`src/rtl/offchip_sram_bist.sv`:
```
// offchip_sram_bist: memory-test initiator for the requester side of the
// off-chip SRAM controller port. It writes a pattern over a word range, reads
// it back and compares each word. It reports pass/fail, the error count, the
// first failing address and a wait timeout.
module offchip_sram_bist #(
    parameter int ADDR_W    = 32,
    parameter int DATA_W    = 32,
    parameter int NUM_WORDS = 1024,
    parameter int BASE_ADDR = 0,
    parameter int MAX_WAIT  = 255
) (
    input  logic                CLK,
    input  logic                RST,
    input  logic                start,
    input  logic [1:0]          pattern_sel,
    output logic                wen,
    output logic                ren,
    output logic [ADDR_W-1:0]   addr,
    output logic [DATA_W-1:0]   wdata,
    output logic [DATA_W/8-1:0] byte_en,
    input  logic [DATA_W-1:0]   sram_rdata,
    input  logic                sram_wait,
    output logic                busy,
    output logic                done,
    output logic                pass,
    output logic [15:0]         err_count,
    output logic [ADDR_W-1:0]   first_err_addr,
    output logic                timeout
);

    localparam int IDX_W  = (NUM_WORDS > 1) ? $clog2(NUM_WORDS) : 1;
    localparam int WAIT_W = (MAX_WAIT > 0) ? $clog2(MAX_WAIT + 1) : 1;

    localparam logic [1:0] S_IDLE  = 2'd0;
    localparam logic [1:0] S_WRITE = 2'd1;
    localparam logic [1:0] S_READ  = 2'd2;
    localparam logic [1:0] S_DONE  = 2'd3;

    logic [1:0]        state;
    logic [IDX_W-1:0]  idx;
    logic [WAIT_W-1:0] wait_cnt;
    logic [1:0]        pat;
    logic [ADDR_W-1:0] cur_addr;
    logic [DATA_W-1:0] expected;
    logic              req;
    logic              last;

    assign wen     = (state == S_WRITE);
    assign ren     = (state == S_READ);
    assign req     = wen | ren;
    assign busy    = req;
    assign done    = (state == S_DONE);
    assign pass    = done && (err_count == 16'd0) && !timeout;
    assign last    = (idx == IDX_W'(NUM_WORDS - 1));

    // Request address is only driven while a request is up, so idle outputs are 0.
    assign cur_addr = ADDR_W'(BASE_ADDR) + (ADDR_W'(idx) << 2);
    assign addr     = req ? cur_addr : '0;
    assign byte_en  = req ? '1 : '0;
    assign wdata    = wen ? expected : '0;

    // Pattern generator: the expected word for the current index.
    always_comb begin
        expected = '0;
        case (pat)
            2'd0:    expected = '1;
            2'd1:    expected = '0;
            2'd2:    expected = DATA_W'(cur_addr);
            default: expected = idx[0] ? {DATA_W/8{8'h55}} : {DATA_W/8{8'hAA}};
        endcase
    end

    // Test sequencer: write pass, read/compare pass, wait timeout and result capture.
    always_ff @(posedge CLK or posedge RST) begin
        if (RST) begin
            state          <= S_IDLE;
            idx            <= '0;
            wait_cnt       <= '0;
            pat            <= 2'd0;
            err_count      <= 16'd0;
            first_err_addr <= '0;
            timeout        <= 1'b0;
        end else begin
            case (state)
                S_IDLE, S_DONE: begin
                    if (start) begin
                        state          <= S_WRITE;
                        idx            <= '0;
                        wait_cnt       <= '0;
                        pat            <= pattern_sel;
                        err_count      <= 16'd0;
                        first_err_addr <= '0;
                        timeout        <= 1'b0;
                    end
                end
                default: begin
                    if (sram_wait) begin
                        // The MAX_WAIT+1-th consecutive wait cycle aborts the test.
                        if (wait_cnt == WAIT_W'(MAX_WAIT)) begin
                            state   <= S_DONE;
                            timeout <= 1'b1;
                        end else begin
                            wait_cnt <= wait_cnt + 1'b1;
                        end
                    end else begin
                        wait_cnt <= '0;
                        if (ren && (sram_rdata != expected)) begin
                            if (err_count != 16'hFFFF)
                                err_count <= err_count + 16'd1;
                            if (err_count == 16'd0)
                                first_err_addr <= cur_addr;
                        end
                        if (last) begin
                            idx   <= '0;
                            state <= wen ? S_READ : S_DONE;
                        end else begin
                            idx <= idx + 1'b1;
                        end
                    end
                end
            endcase
        end
    end

endmodule
```
`config.mk`:
```
export PLATFORM = ihp-sg13g2
export DESIGN_NAME = offchip_sram_bist
export DESIGN_NICKNAME = d
export VERILOG_FILES = /design/src/rtl/offchip_sram_bist.sv
export SDC_FILE = /design/constraint.sdc
export NUM_CORES = 1
export LEC_CHECK = 0
export BUFFER_PORTS_ARGS = -buffer_cell sg13g2_buf_2
export CORE_ASPECT_RATIO = 1.25
export CORE_MARGIN = 20
export CORE_UTILIZATION = 45
export DETAILED_ROUTE_END_ITERATION = 16
export GPL_TIMING_DRIVEN = 0
export MAX_ROUTING_LAYER = Metal4
export PLACE_DENSITY = 0.75
export SLEW_MARGIN = 20
export SYNTH_ARGS = -nofsm -noshare
export SYNTH_HDL_FRONTEND = slang
export SYNTH_SLANG_ARGS = --single-unit
```
`constraint.sdc`:
```
create_clock -name CLK -period 4.5 [get_ports CLK]
set_input_delay 0.675 -clock CLK [delete_from_list [all_inputs] [get_ports CLK]]
set_output_delay 0.675 -clock CLK [all_outputs]
set_load 0.01 [all_outputs]
```
`ihp-sg13g2_excerpts/config.mk`:
```
# From ihp-sg13g2/config.mk (excerpt)
# The design's config.mk overrides what is set with ?=.
export DONT_USE_CELLS += \
sg13g2_lgcp_1 \
sg13g2_sighold \
sg13g2_slgcp_1 \
sg13g2_dfrbp_2
export IO_PLACER_V ?= Metal2
export IO_PLACER_H ?= Metal3
export MIN_ROUTING_LAYER    ?= Metal2
export MAX_ROUTING_LAYER    ?= Metal5
```
`ihp-sg13g2_excerpts/tech.lef`:
```
# From ihp-sg13g2/lef/sg13g2_tech.lef (excerpt)
LAYER Metal2
  TYPE ROUTING ;
  DIRECTION VERTICAL ;
  PITCH 0.48 ;
  WIDTH 0.20 ;
END Metal2
LAYER Metal3
  TYPE ROUTING ;
  DIRECTION HORIZONTAL ;
  PITCH 0.42 ;
  WIDTH 0.20 ;
END Metal3
LAYER Metal4
  TYPE ROUTING ;
  DIRECTION VERTICAL ;
  PITCH 0.48 ;
  WIDTH 0.20 ;
END Metal4
LAYER Metal5
  TYPE ROUTING ;
  DIRECTION HORIZONTAL ;
  PITCH 0.42 ;
  WIDTH 0.20 ;
END Metal5
# From ihp-sg13g2/lef/sg13g2_stdcell.lef (excerpt)
SITE CoreSite
  CLASS CORE ;
  SIZE 0.48 BY 3.78 ;
END CoreSite
```
`ihp-sg13g2_excerpts/setRC.tcl`:
```
# From ihp-sg13g2/setRC.tcl (excerpt)
# kohm/um and pF/um, for estimates until the routed wires are extracted.
set_layer_rc -layer Metal2 -resistance 2.53519E-03 -capacitance 1.69121E-04
set_layer_rc -layer Metal3 -resistance 1.54329E-03 -capacitance 1.82832E-04
set_layer_rc -layer Metal4 -resistance 6.31424E-04 -capacitance 1.66454E-04
set_layer_rc -layer Metal5 -resistance 6.84051E-04 -capacitance 8.57431E-05
set_wire_rc -signal -resistance 2.07259E-03 -capacitance 1.73072E-04
set_wire_rc -clock -resistance 2.48603E-03 -capacitance 1.44812E-04
```
`ihp-sg13g2_excerpts/cells.lib`:
```
/* Parts of the Liberty data used for synthesis and timing (excerpt, values as in the source). It
   holds, for a selection of cell families, the type with the most total area after synthesis. Some
   cells of the worst setup path after layout are included. Delay tables are given for some arcs of
   that path. Further tables are examples, with their first few index points only. Other cells,
   attributes and tables are omitted. */
/* ihp-sg13g2/lib/sg13g2_stdcell_typ_1p20V_25C.lib */
library (sg13g2_stdcell_typ_1p20V_25C) {
  delay_model : table_lookup;
  capacitive_load_unit (1,pf);
  leakage_power_unit : "1pW";
  time_unit : "1ns";
  voltage_unit : "1V";
  nom_temperature : 25;
  nom_voltage : 1.2;
  operating_conditions (sg13g2_stdcell_typ_1p20V_25C) {
    process : 1;
    temperature : 25;
    voltage : 1.2;
  }
  lu_table_template (TIMING_DELAY_7x7ds1) {
    variable_1 : input_net_transition;
    variable_2 : total_output_net_capacitance;
  }
  power_lut_template (passive_POWER_7x1ds1) {
    variable_1 : input_transition_time;
  }
  cell (sg13g2_buf_1) {
    area : 7.2576;
    cell_leakage_power : 110.317;
    pin (X) {
      direction : "output";
      function : "A";
      max_capacitance : 0.3;
    }
    pin (A) {
      direction : "input";
      capacitance : 0.00226339;
    }
  }
  cell (sg13g2_buf_2) {
    area : 9.072;
    pin (X) {
      direction : "output";
      function : "A";
      max_capacitance : 0.6;
      timing () {
        related_pin : "A";
        timing_sense : positive_unate;
        timing_type : combinational;
        cell_rise (TIMING_DELAY_7x7ds1) {
          index_1 ("0.0186, 0.0966, 0.174, 0.3294, 0.6408, 1.263, 2.5074");
          index_2 ("0.001, 0.0468, 0.078, 0.1296, 0.216, 0.36, 0.6");
          values ( \
            "0.0560683, 0.126202, 0.169967, 0.241918, 0.362315, 0.562233, 0.895548", \
            "0.0935084, 0.164723, 0.20844, 0.280341, 0.400506, 0.601202, 0.934418", \
            "0.117733, 0.190429, 0.234213, 0.306203, 0.42641, 0.626761, 0.960431", \
            "0.152792, 0.229717, 0.272788, 0.344359, 0.46425, 0.664215, 0.997503", \
            "0.200937, 0.287749, 0.330368, 0.401223, 0.520785, 0.719891, 1.05289", \
            "0.26609, 0.368462, 0.411913, 0.48229, 0.601108, 0.800279, 1.13212", \
            "0.354724, 0.48041, 0.528316, 0.600564, 0.719995, 0.917843, 1.24889" \
          );
        }
      }
    }
    pin (A) {
      direction : "input";
      capacitance : 0.00261926;
    }
  }
  cell (sg13g2_dfrbpq_1) {
    area : 48.9888;
    cell_leakage_power : 510.516;
    pin (Q) {
      direction : "output";
      function : "IQ";
      max_capacitance : 0.3;
    }
    pin (CLK) {
      direction : "input";
      capacitance : 0.00276968;
      internal_power () {
        rise_power (passive_POWER_7x1ds1) {
          index_1 ("0.0186, 0.0966");
          values ( \
            "0.0110468, 0.0106605" \
          );
        }
      }
    }
    pin (D) {
      direction : "input";
      capacitance : 0.00141962;
    }
    pin (RESET_B) {
      direction : "input";
      capacitance : 0.00508666;
    }
    ff (IQ,IQN) {
      clear : "RESET_B'";
      clocked_on : "CLK";
      next_state : "D";
    }
  }
  cell (sg13g2_nor2b_1) {
    area : 9.072;
    pin (Y) {
      direction : "output";
      function : "!(A+!B_N)";
      max_capacitance : 0.3;
      timing () {
        related_pin : "B_N";
        timing_sense : positive_unate;
        timing_type : combinational;
        cell_rise (TIMING_DELAY_7x7ds1) {
          index_1 ("0.0186, 0.0966, 0.174, 0.3294, 0.6408, 1.263, 2.5074");
          index_2 ("0.001, 0.0234, 0.039, 0.0648, 0.108, 0.18, 0.3");
          values ( \
            "0.0718906, 0.203199, 0.292994, 0.441362, 0.689935, 1.10338, 1.79305", \
            "0.105429, 0.236985, 0.327056, 0.475574, 0.724119, 1.13847, 1.82787", \
            "0.126989, 0.258726, 0.348764, 0.49739, 0.746092, 1.15988, 1.85035", \
            "0.15766, 0.290193, 0.380441, 0.529099, 0.777586, 1.19165, 1.88131", \
            "0.199678, 0.335331, 0.425212, 0.574097, 0.822785, 1.23694, 1.92687", \
            "0.257633, 0.399417, 0.489182, 0.638048, 0.887326, 1.3009, 1.99071", \
            "0.33249, 0.488753, 0.578974, 0.728364, 0.977157, 1.39116, 2.08124" \
          );
        }
      }
    }
    pin (A) {
      direction : "input";
      capacitance : 0.00292348;
    }
    pin (B_N) {
      direction : "input";
      capacitance : 0.00226593;
    }
  }
  cell (sg13g2_o21ai_1) {
    area : 9.072;
    cell_leakage_power : 126.64;
    pin (Y) {
      direction : "output";
      function : "!((A1+A2)*B1)";
      max_capacitance : 0.3;
    }
    pin (A1) {
      direction : "input";
      capacitance : 0.00337155;
    }
    pin (A2) {
      direction : "input";
      capacitance : 0.0033406;
    }
    pin (B1) {
      direction : "input";
      capacitance : 0.00320963;
    }
  }
}
```
# Word-level counts from Yosys, hierarchy flattened
# Index checks and enable logic that the tools add are counted.
# op_classes
n_mux	33
n_eq_ne	13
add_sub_neg	3
bitwise	1
reduce_logical	21
# ops
op	n
two-way mux 32 bit	7
one-hot mux 32 bit (3 select lines)	1
two-way mux 16 bit	5
two-way mux 10 bit	4
two-way mux 8 bit	4
inequality test 32 bit	1
adder 16 x 1 -> 16 bit (second input constant)	1
zero test 16 bit	1
inequality test 16 bit (second input constant)	1
two-way mux 12 bit	1
adder 10 x 1 -> 10 bit (second input constant)	1
== test 10 bit (second input constant)	1
two-way mux 2 bit	5
nonzero test 2 bit	5
adder 8 x 1 -> 8 bit (second input constant)	1
== test 8 bit (second input constant)	1
AND reduction 4 bit	2
== test 2 bit (second input constant)	3
AND reduction 2 bit	3
AND reduction 3 bit	2
two-way mux 1 bit	5
== test 2 x 1 -> 1 bit (second input constant)	2
zero test 2 bit	2
two-way mux 4 bit	1
9 further kinds	11
# word_totals
out_inout_bits	122
word_cells	78
input_bits	38
ff_bits	71

# Depth between registers and ports, before layout
# depth
depth_word	7
depth_mapped	12

# Worst setup path after synthesis
# Ideal clock, no wire load.
# synth_timing
kind	input-to-reg
from	in sram_rdata[12]
to	reg first_err_addr[10]
path_slack_ns	2.605
arrival_time_ns	1.773
stages	9
cell_sequence	nor4_1 nand3_1 mux2_1 nor4_2 nand3_1 o21ai_1 a21o_1 buf_8 mux2_1
# synth_via
elab_chain_cells	4
# synth_lines
item	line_no	text
start: declaration	21	input logic [DATA_W-1:0] sram_rdata,
inequality test 32 bit	107	if (ren && (sram_rdata != expected)) begin
logical AND 1 bit	107	
nonzero test 2 bit (no line)	-	
AND reduction 4 bit (no line)	-	
end signal: assignment	111	first_err_addr <= cur_addr;
end: declaration	27	output logic [ADDR_W-1:0] first_err_addr,
# No other way between the ends.
# A chain may end at the register's enable or synchronous reset.

# Worst setup path in the final report
# layout_timing
from	reg state[0]
to	out byte_en[2]
# layout_via
elab_chain_cells	3
elab_cells_between_ends	4
classes_between	eq/ne: 2; mux: 1; bitwise: 1
# layout_lines
item	line_no	text
start: declaration	39	logic [1:0] state;
start signal: assignment	115	state <= wen ? S_READ : S_DONE;
== test 2 x 1 -> 1 bit / == test 2 bit (equally long branches)	48, 49	
bitwise OR 1 bit *	50	assign req = wen | ren;
two-way mux 4 bit *	59	assign byte_en = req ? '1 : '0;
end: declaration	20	output logic [DATA_W/8-1:0] byte_en,
# Mark *: on every way between the ends. The rest lies on a longest branch, timed or not.

# Use of the excerpt's cells after synthesis
# synth_cell_usage
lib_cell	n	total_area_um2
dfrbpq_1	49	2400.5
buf_1	74	537.1
o21ai_1	54	489.9
nor2b_1	14	127.0
buf_2	6	54.4
types not in the excerpt (29)	258	2614.4
all cells	455	6223.2

# Worst setup path after layout, arc by arc
# Extracted parasitics: loads include the wires, and delays are computed at the effective capacitance, not at the whole load.
# layout_launch
kind	reg-to-output
launch_clock_arrival_ns	0.2283
# layout_arcs
lib_cell	pins	edges	input_wire_delay_ns	input_transition_ns	load_cap_pF	cell_delay_ns
dfrbpq_1	CLK to Q	rise to rise	0.0000	0.0482	0.0264	0.2442
nor2b_1	B_N to Y	rise to rise	0.0003	0.1131	0.0037	0.1261
buf_2	A to X	rise to rise	0.0000	0.0604	0.0178	0.1018
buf_1	A to X	rise to rise	0.0002	0.0474	0.0397	0.1731
nor2_2	B to Y	rise to fall	0.0003	0.1668	0.0234	0.1103
inv_1	A to Y	fall to rise	0.0004	0.0819	0.0090	0.0660
buf_1	A to X	rise to rise	0.0000	0.0543	0.0140	0.1032
buf_1	A to X	rise to rise	0.0002	0.0657	0.0328	0.1617
buf_1	A to X	rise to rise	0.0003	0.1391	0.0029	0.1002
buf_1	A to X	rise to rise	0.0000	0.0270	0.0427	0.1722
buf_1	A to X	rise to rise	0.0002	0.1788	0.0357	0.2058
buf_1	A to X	rise to rise	0.0008	0.1516	0.0038	0.1060
buf_2	A to X	rise to rise	0.0000	0.0304	0.0152	0.0834
# layout_path_end
arrival_time_ns	1.9856
t_required_ns	3.8250
path_slack_ns	1.8394

==> impl_metrics.tcl <==
set metrics [dict create \
    ioPinCount 160 \
    min_period_over_period 0.591 \
    drt_pass1_iterations 4 \
    grt.busiest_layer "Metal2" \
    placementRows 34 \
    post_cts_resize_count 0 \
    worst_slew_pin_slew_ns 0.347 \
    synthesis.instances 455 \
    hold_path_startpoint "wait_cnt[6]" \
    wire_per_inst_um 25.3 \
    reg2reg_from "pat[1]" \
    grt_pass1_vias 3663 \
    drtIter0Drc 262 \
    final_common_cell "buf_2" \
    end_kind "primary output" \
    die-area_mm2 0.0249 \
    nFillCells 798 \
    synth_seq_cells 49 \
    grt_max_degree 9 \
    critPathLaunchType "flop" \
    r2r_end "first_err_addr[7]" \
    synth_cell_types 34 \
    portBuffers 115 \
    cts_tree "built" \
    critical_path_required_ns 3.83 \
    place_congestion 0.755 \
    drv_fanout 0 \
    clkTransAtPathRegs_ns 0.05 \
    antenna_left 0 \
    cts_setup_buffers 0 \
    tap_cells 0 \
    cts-buffers-inserted 9 \
    synthesis.area_mm2 0.00622 \
    peakVddDrop_mv 3.87 \
    fmax_mhz 376 \
    start_util 0.463 \
    post-route-min-period_ns 2.66 \
    ctsLongestPathBuffers 2 \
    synth_top_cell_area_share 0.386 \
    clkLatencyLatePin_ns 0.24 \
    setup_tns_ns 0 \
    viasPerCell 5.46 \
    crit_fanout 8 \
    vias 3583 \
    syn2layout_area_growth_pct 27.6 \
    fin_worst_skew_ns 0.00895 \
    placed_cells 640 \
    finalNonFillerCells 656 \
    metal3_usage 0.143 \
    overflow 0 \
    ff2ff_setup_slack_ns 2.20 \
    layout-drive-gt1-share 0.213 \
    multiInputGateArea_mm2 0.00304 \
    ys_seq_area_frac 0.386 \
    hold_viol_final 0 \
    ys_warn_count 1 \
    root_buffer "buf_4" \
    max-cap-violations 0 \
    min_to "wait_cnt[6]" \
    critical_path_arrival_ns 1.99 \
    grt_usage 0.128 \
    use_metal4 0 \
    whs_path_depth 2 \
    most-common-layout-cells "121 x buf_2, 101 x buf_1, 54 x o21ai_1" \
    syn_avg_cell_area_um2 13.7 \
    hold_path.class "reg -> reg" \
    worst_slack_ns 1.84 \
    power.leakage_nw 376 \
    setup_viol 0 \
    synth.area.top_cells "dfrbpq_1 39%, buf_1 8.6%, o21ai_1 7.9%" \
    antenna_found_initial 0 \
    crit_type "reg -> out" \
    grt_use_metal2 0.235 \
    die_x_um 145 \
    dp_slack_ns 2.05 \
    synthFlopType "dfrbpq_1" \
    dpl.hpwl_um 13900 \
    core_mm2 0.0134 \
    die_h_um 171 \
    grt_pass1_wl_um 25400 \
    slew_headroom 0.862 \
    htree_levels 3 \
    layout.nets 689 \
    drc 0 \
    diodes 0 \
    status "complete, no violations" \
    yosys.area.top_type "dfrbpq_1" \
    routed_wl_um 16600 \
    holdBufCountCts 0 \
    regArea_mm2 0.00240 \
    drv_slew 0 \
    cts_sinks 49 \
    finalPower_mw 1.77 \
    p_per_area_mw_per_mm2 223 \
    rsz0062_at_grt "no" \
    worstRegToRegCells 14 \
]
==> sequential cells by signal, indices dropped and copies added, names as in the netlist <==
signal	flops
err_count	16
first_err_addr	10
idx	10
wait_cnt	8
pat	2
state	2
timeout	1
==> worst max-delay path by stage <==
stage                     depth (start not counted)  slack [ns]                 end      startpoint
after floorplan                                   9        2.61  first_err_addr[10]  sram_rdata[12]
after global placement                           10        2.33   first_err_addr[3]  sram_rdata[12]
after detailed placement                         11        2.05   first_err_addr[3]  sram_rdata[12]
after CTS                                        12        1.83          byte_en[2]        state[0]
after global routing                             12        1.63          byte_en[2]        state[0]
final                                            12        1.84          byte_en[2]        state[0]
==> stage by stage <==
| stage | hold slack (ns) | util | area [um2] |
|---|---|---|---|
| 2_1_floorplan | 0.264 | - | 6540 |
| 3_3_place_gp | 0.276 | 0.564 | 7580 |
| 3_5_place_dp | 0.294 | 0.578 | 7770 |
| 4_1_cts | 0.308 | 0.591 | 7940 |
| 5_1_grt | 0.327 | 0.591 | 7940 |
| 6_report | 0.309 | 0.591 | 7940 |
==> worst max-delay path, cell delays in order (launching register included) <==
cell      delay, ns
dfrbpq_1       0.24
nor2b_1        0.13
buf_2          0.10
buf_1          0.17
nor2_2         0.11
inv_1          0.07
buf_1          0.10
buf_1          0.16
buf_1          0.10
buf_1          0.17
buf_1          0.21
buf_1          0.11
buf_2          0.08
==> cell families (layout without fill, tap and decap cells) <==
logic type	Yosys count	in the layout	share of synthesized area
simple gates	194	194	0.291
buf+inv	103	261	0.125
flops	49	49	0.386
compound gates	83	83	0.131
xor+xnor	11	11	0.0257
mux	14	14	0.0408
other cells	1	44	0.00117
==> Yosys cell counts (6+ instances only) <==
| library cell | number |
|---|---|
| buf_1 | 74 |
| o21ai_1 | 54 |
| dfrbpq_1 | 49 |
| nand2_1 | 32 |
| nor2_1 | 31 |
| and2_1 | 28 |
| inv_1 | 19 |
| nand3_1 | 17 |
| mux2_1 | 14 |
| nor2b_1 | 14 |
| nor3_1 | 14 |
| nor4_1 | 13 |
| nand4_1 | 12 |
| a21o_1 | 11 |
| a21oi_1 | 11 |
| nand2b_1 | 8 |
| nand3b_1 | 7 |
| xor2_1 | 7 |
| buf_2 | 6 |
==> cell type report <==
cell class,count,share of cell area
timing repair buffer,142,0.156
clock inverter,7,0.00480
buffer,84,0.0852
tie,44,0.0402
inverter,19,0.0130
sequential,49,0.302
multi-input combinational,302,0.382
clock buffer,9,0.0164
==> metal layers <==
layer	up-vias	part of all wire	routed length (um)
Metal5	-	0	0
Metal1	1890	-	-
Metal3	102	0.46	7560
Metal4	0	0.030	500
Metal2	1591	0.51	8530
==> report_power, final <==
group	total [mW]	switching [mW]	internal [mW]
registers	0.690	0.0346	0.655
clock network	0.178	0.0997	0.0785
logic	0.904	0.502	0.402
Note: power is estimated with default switching activity, not from simulation.
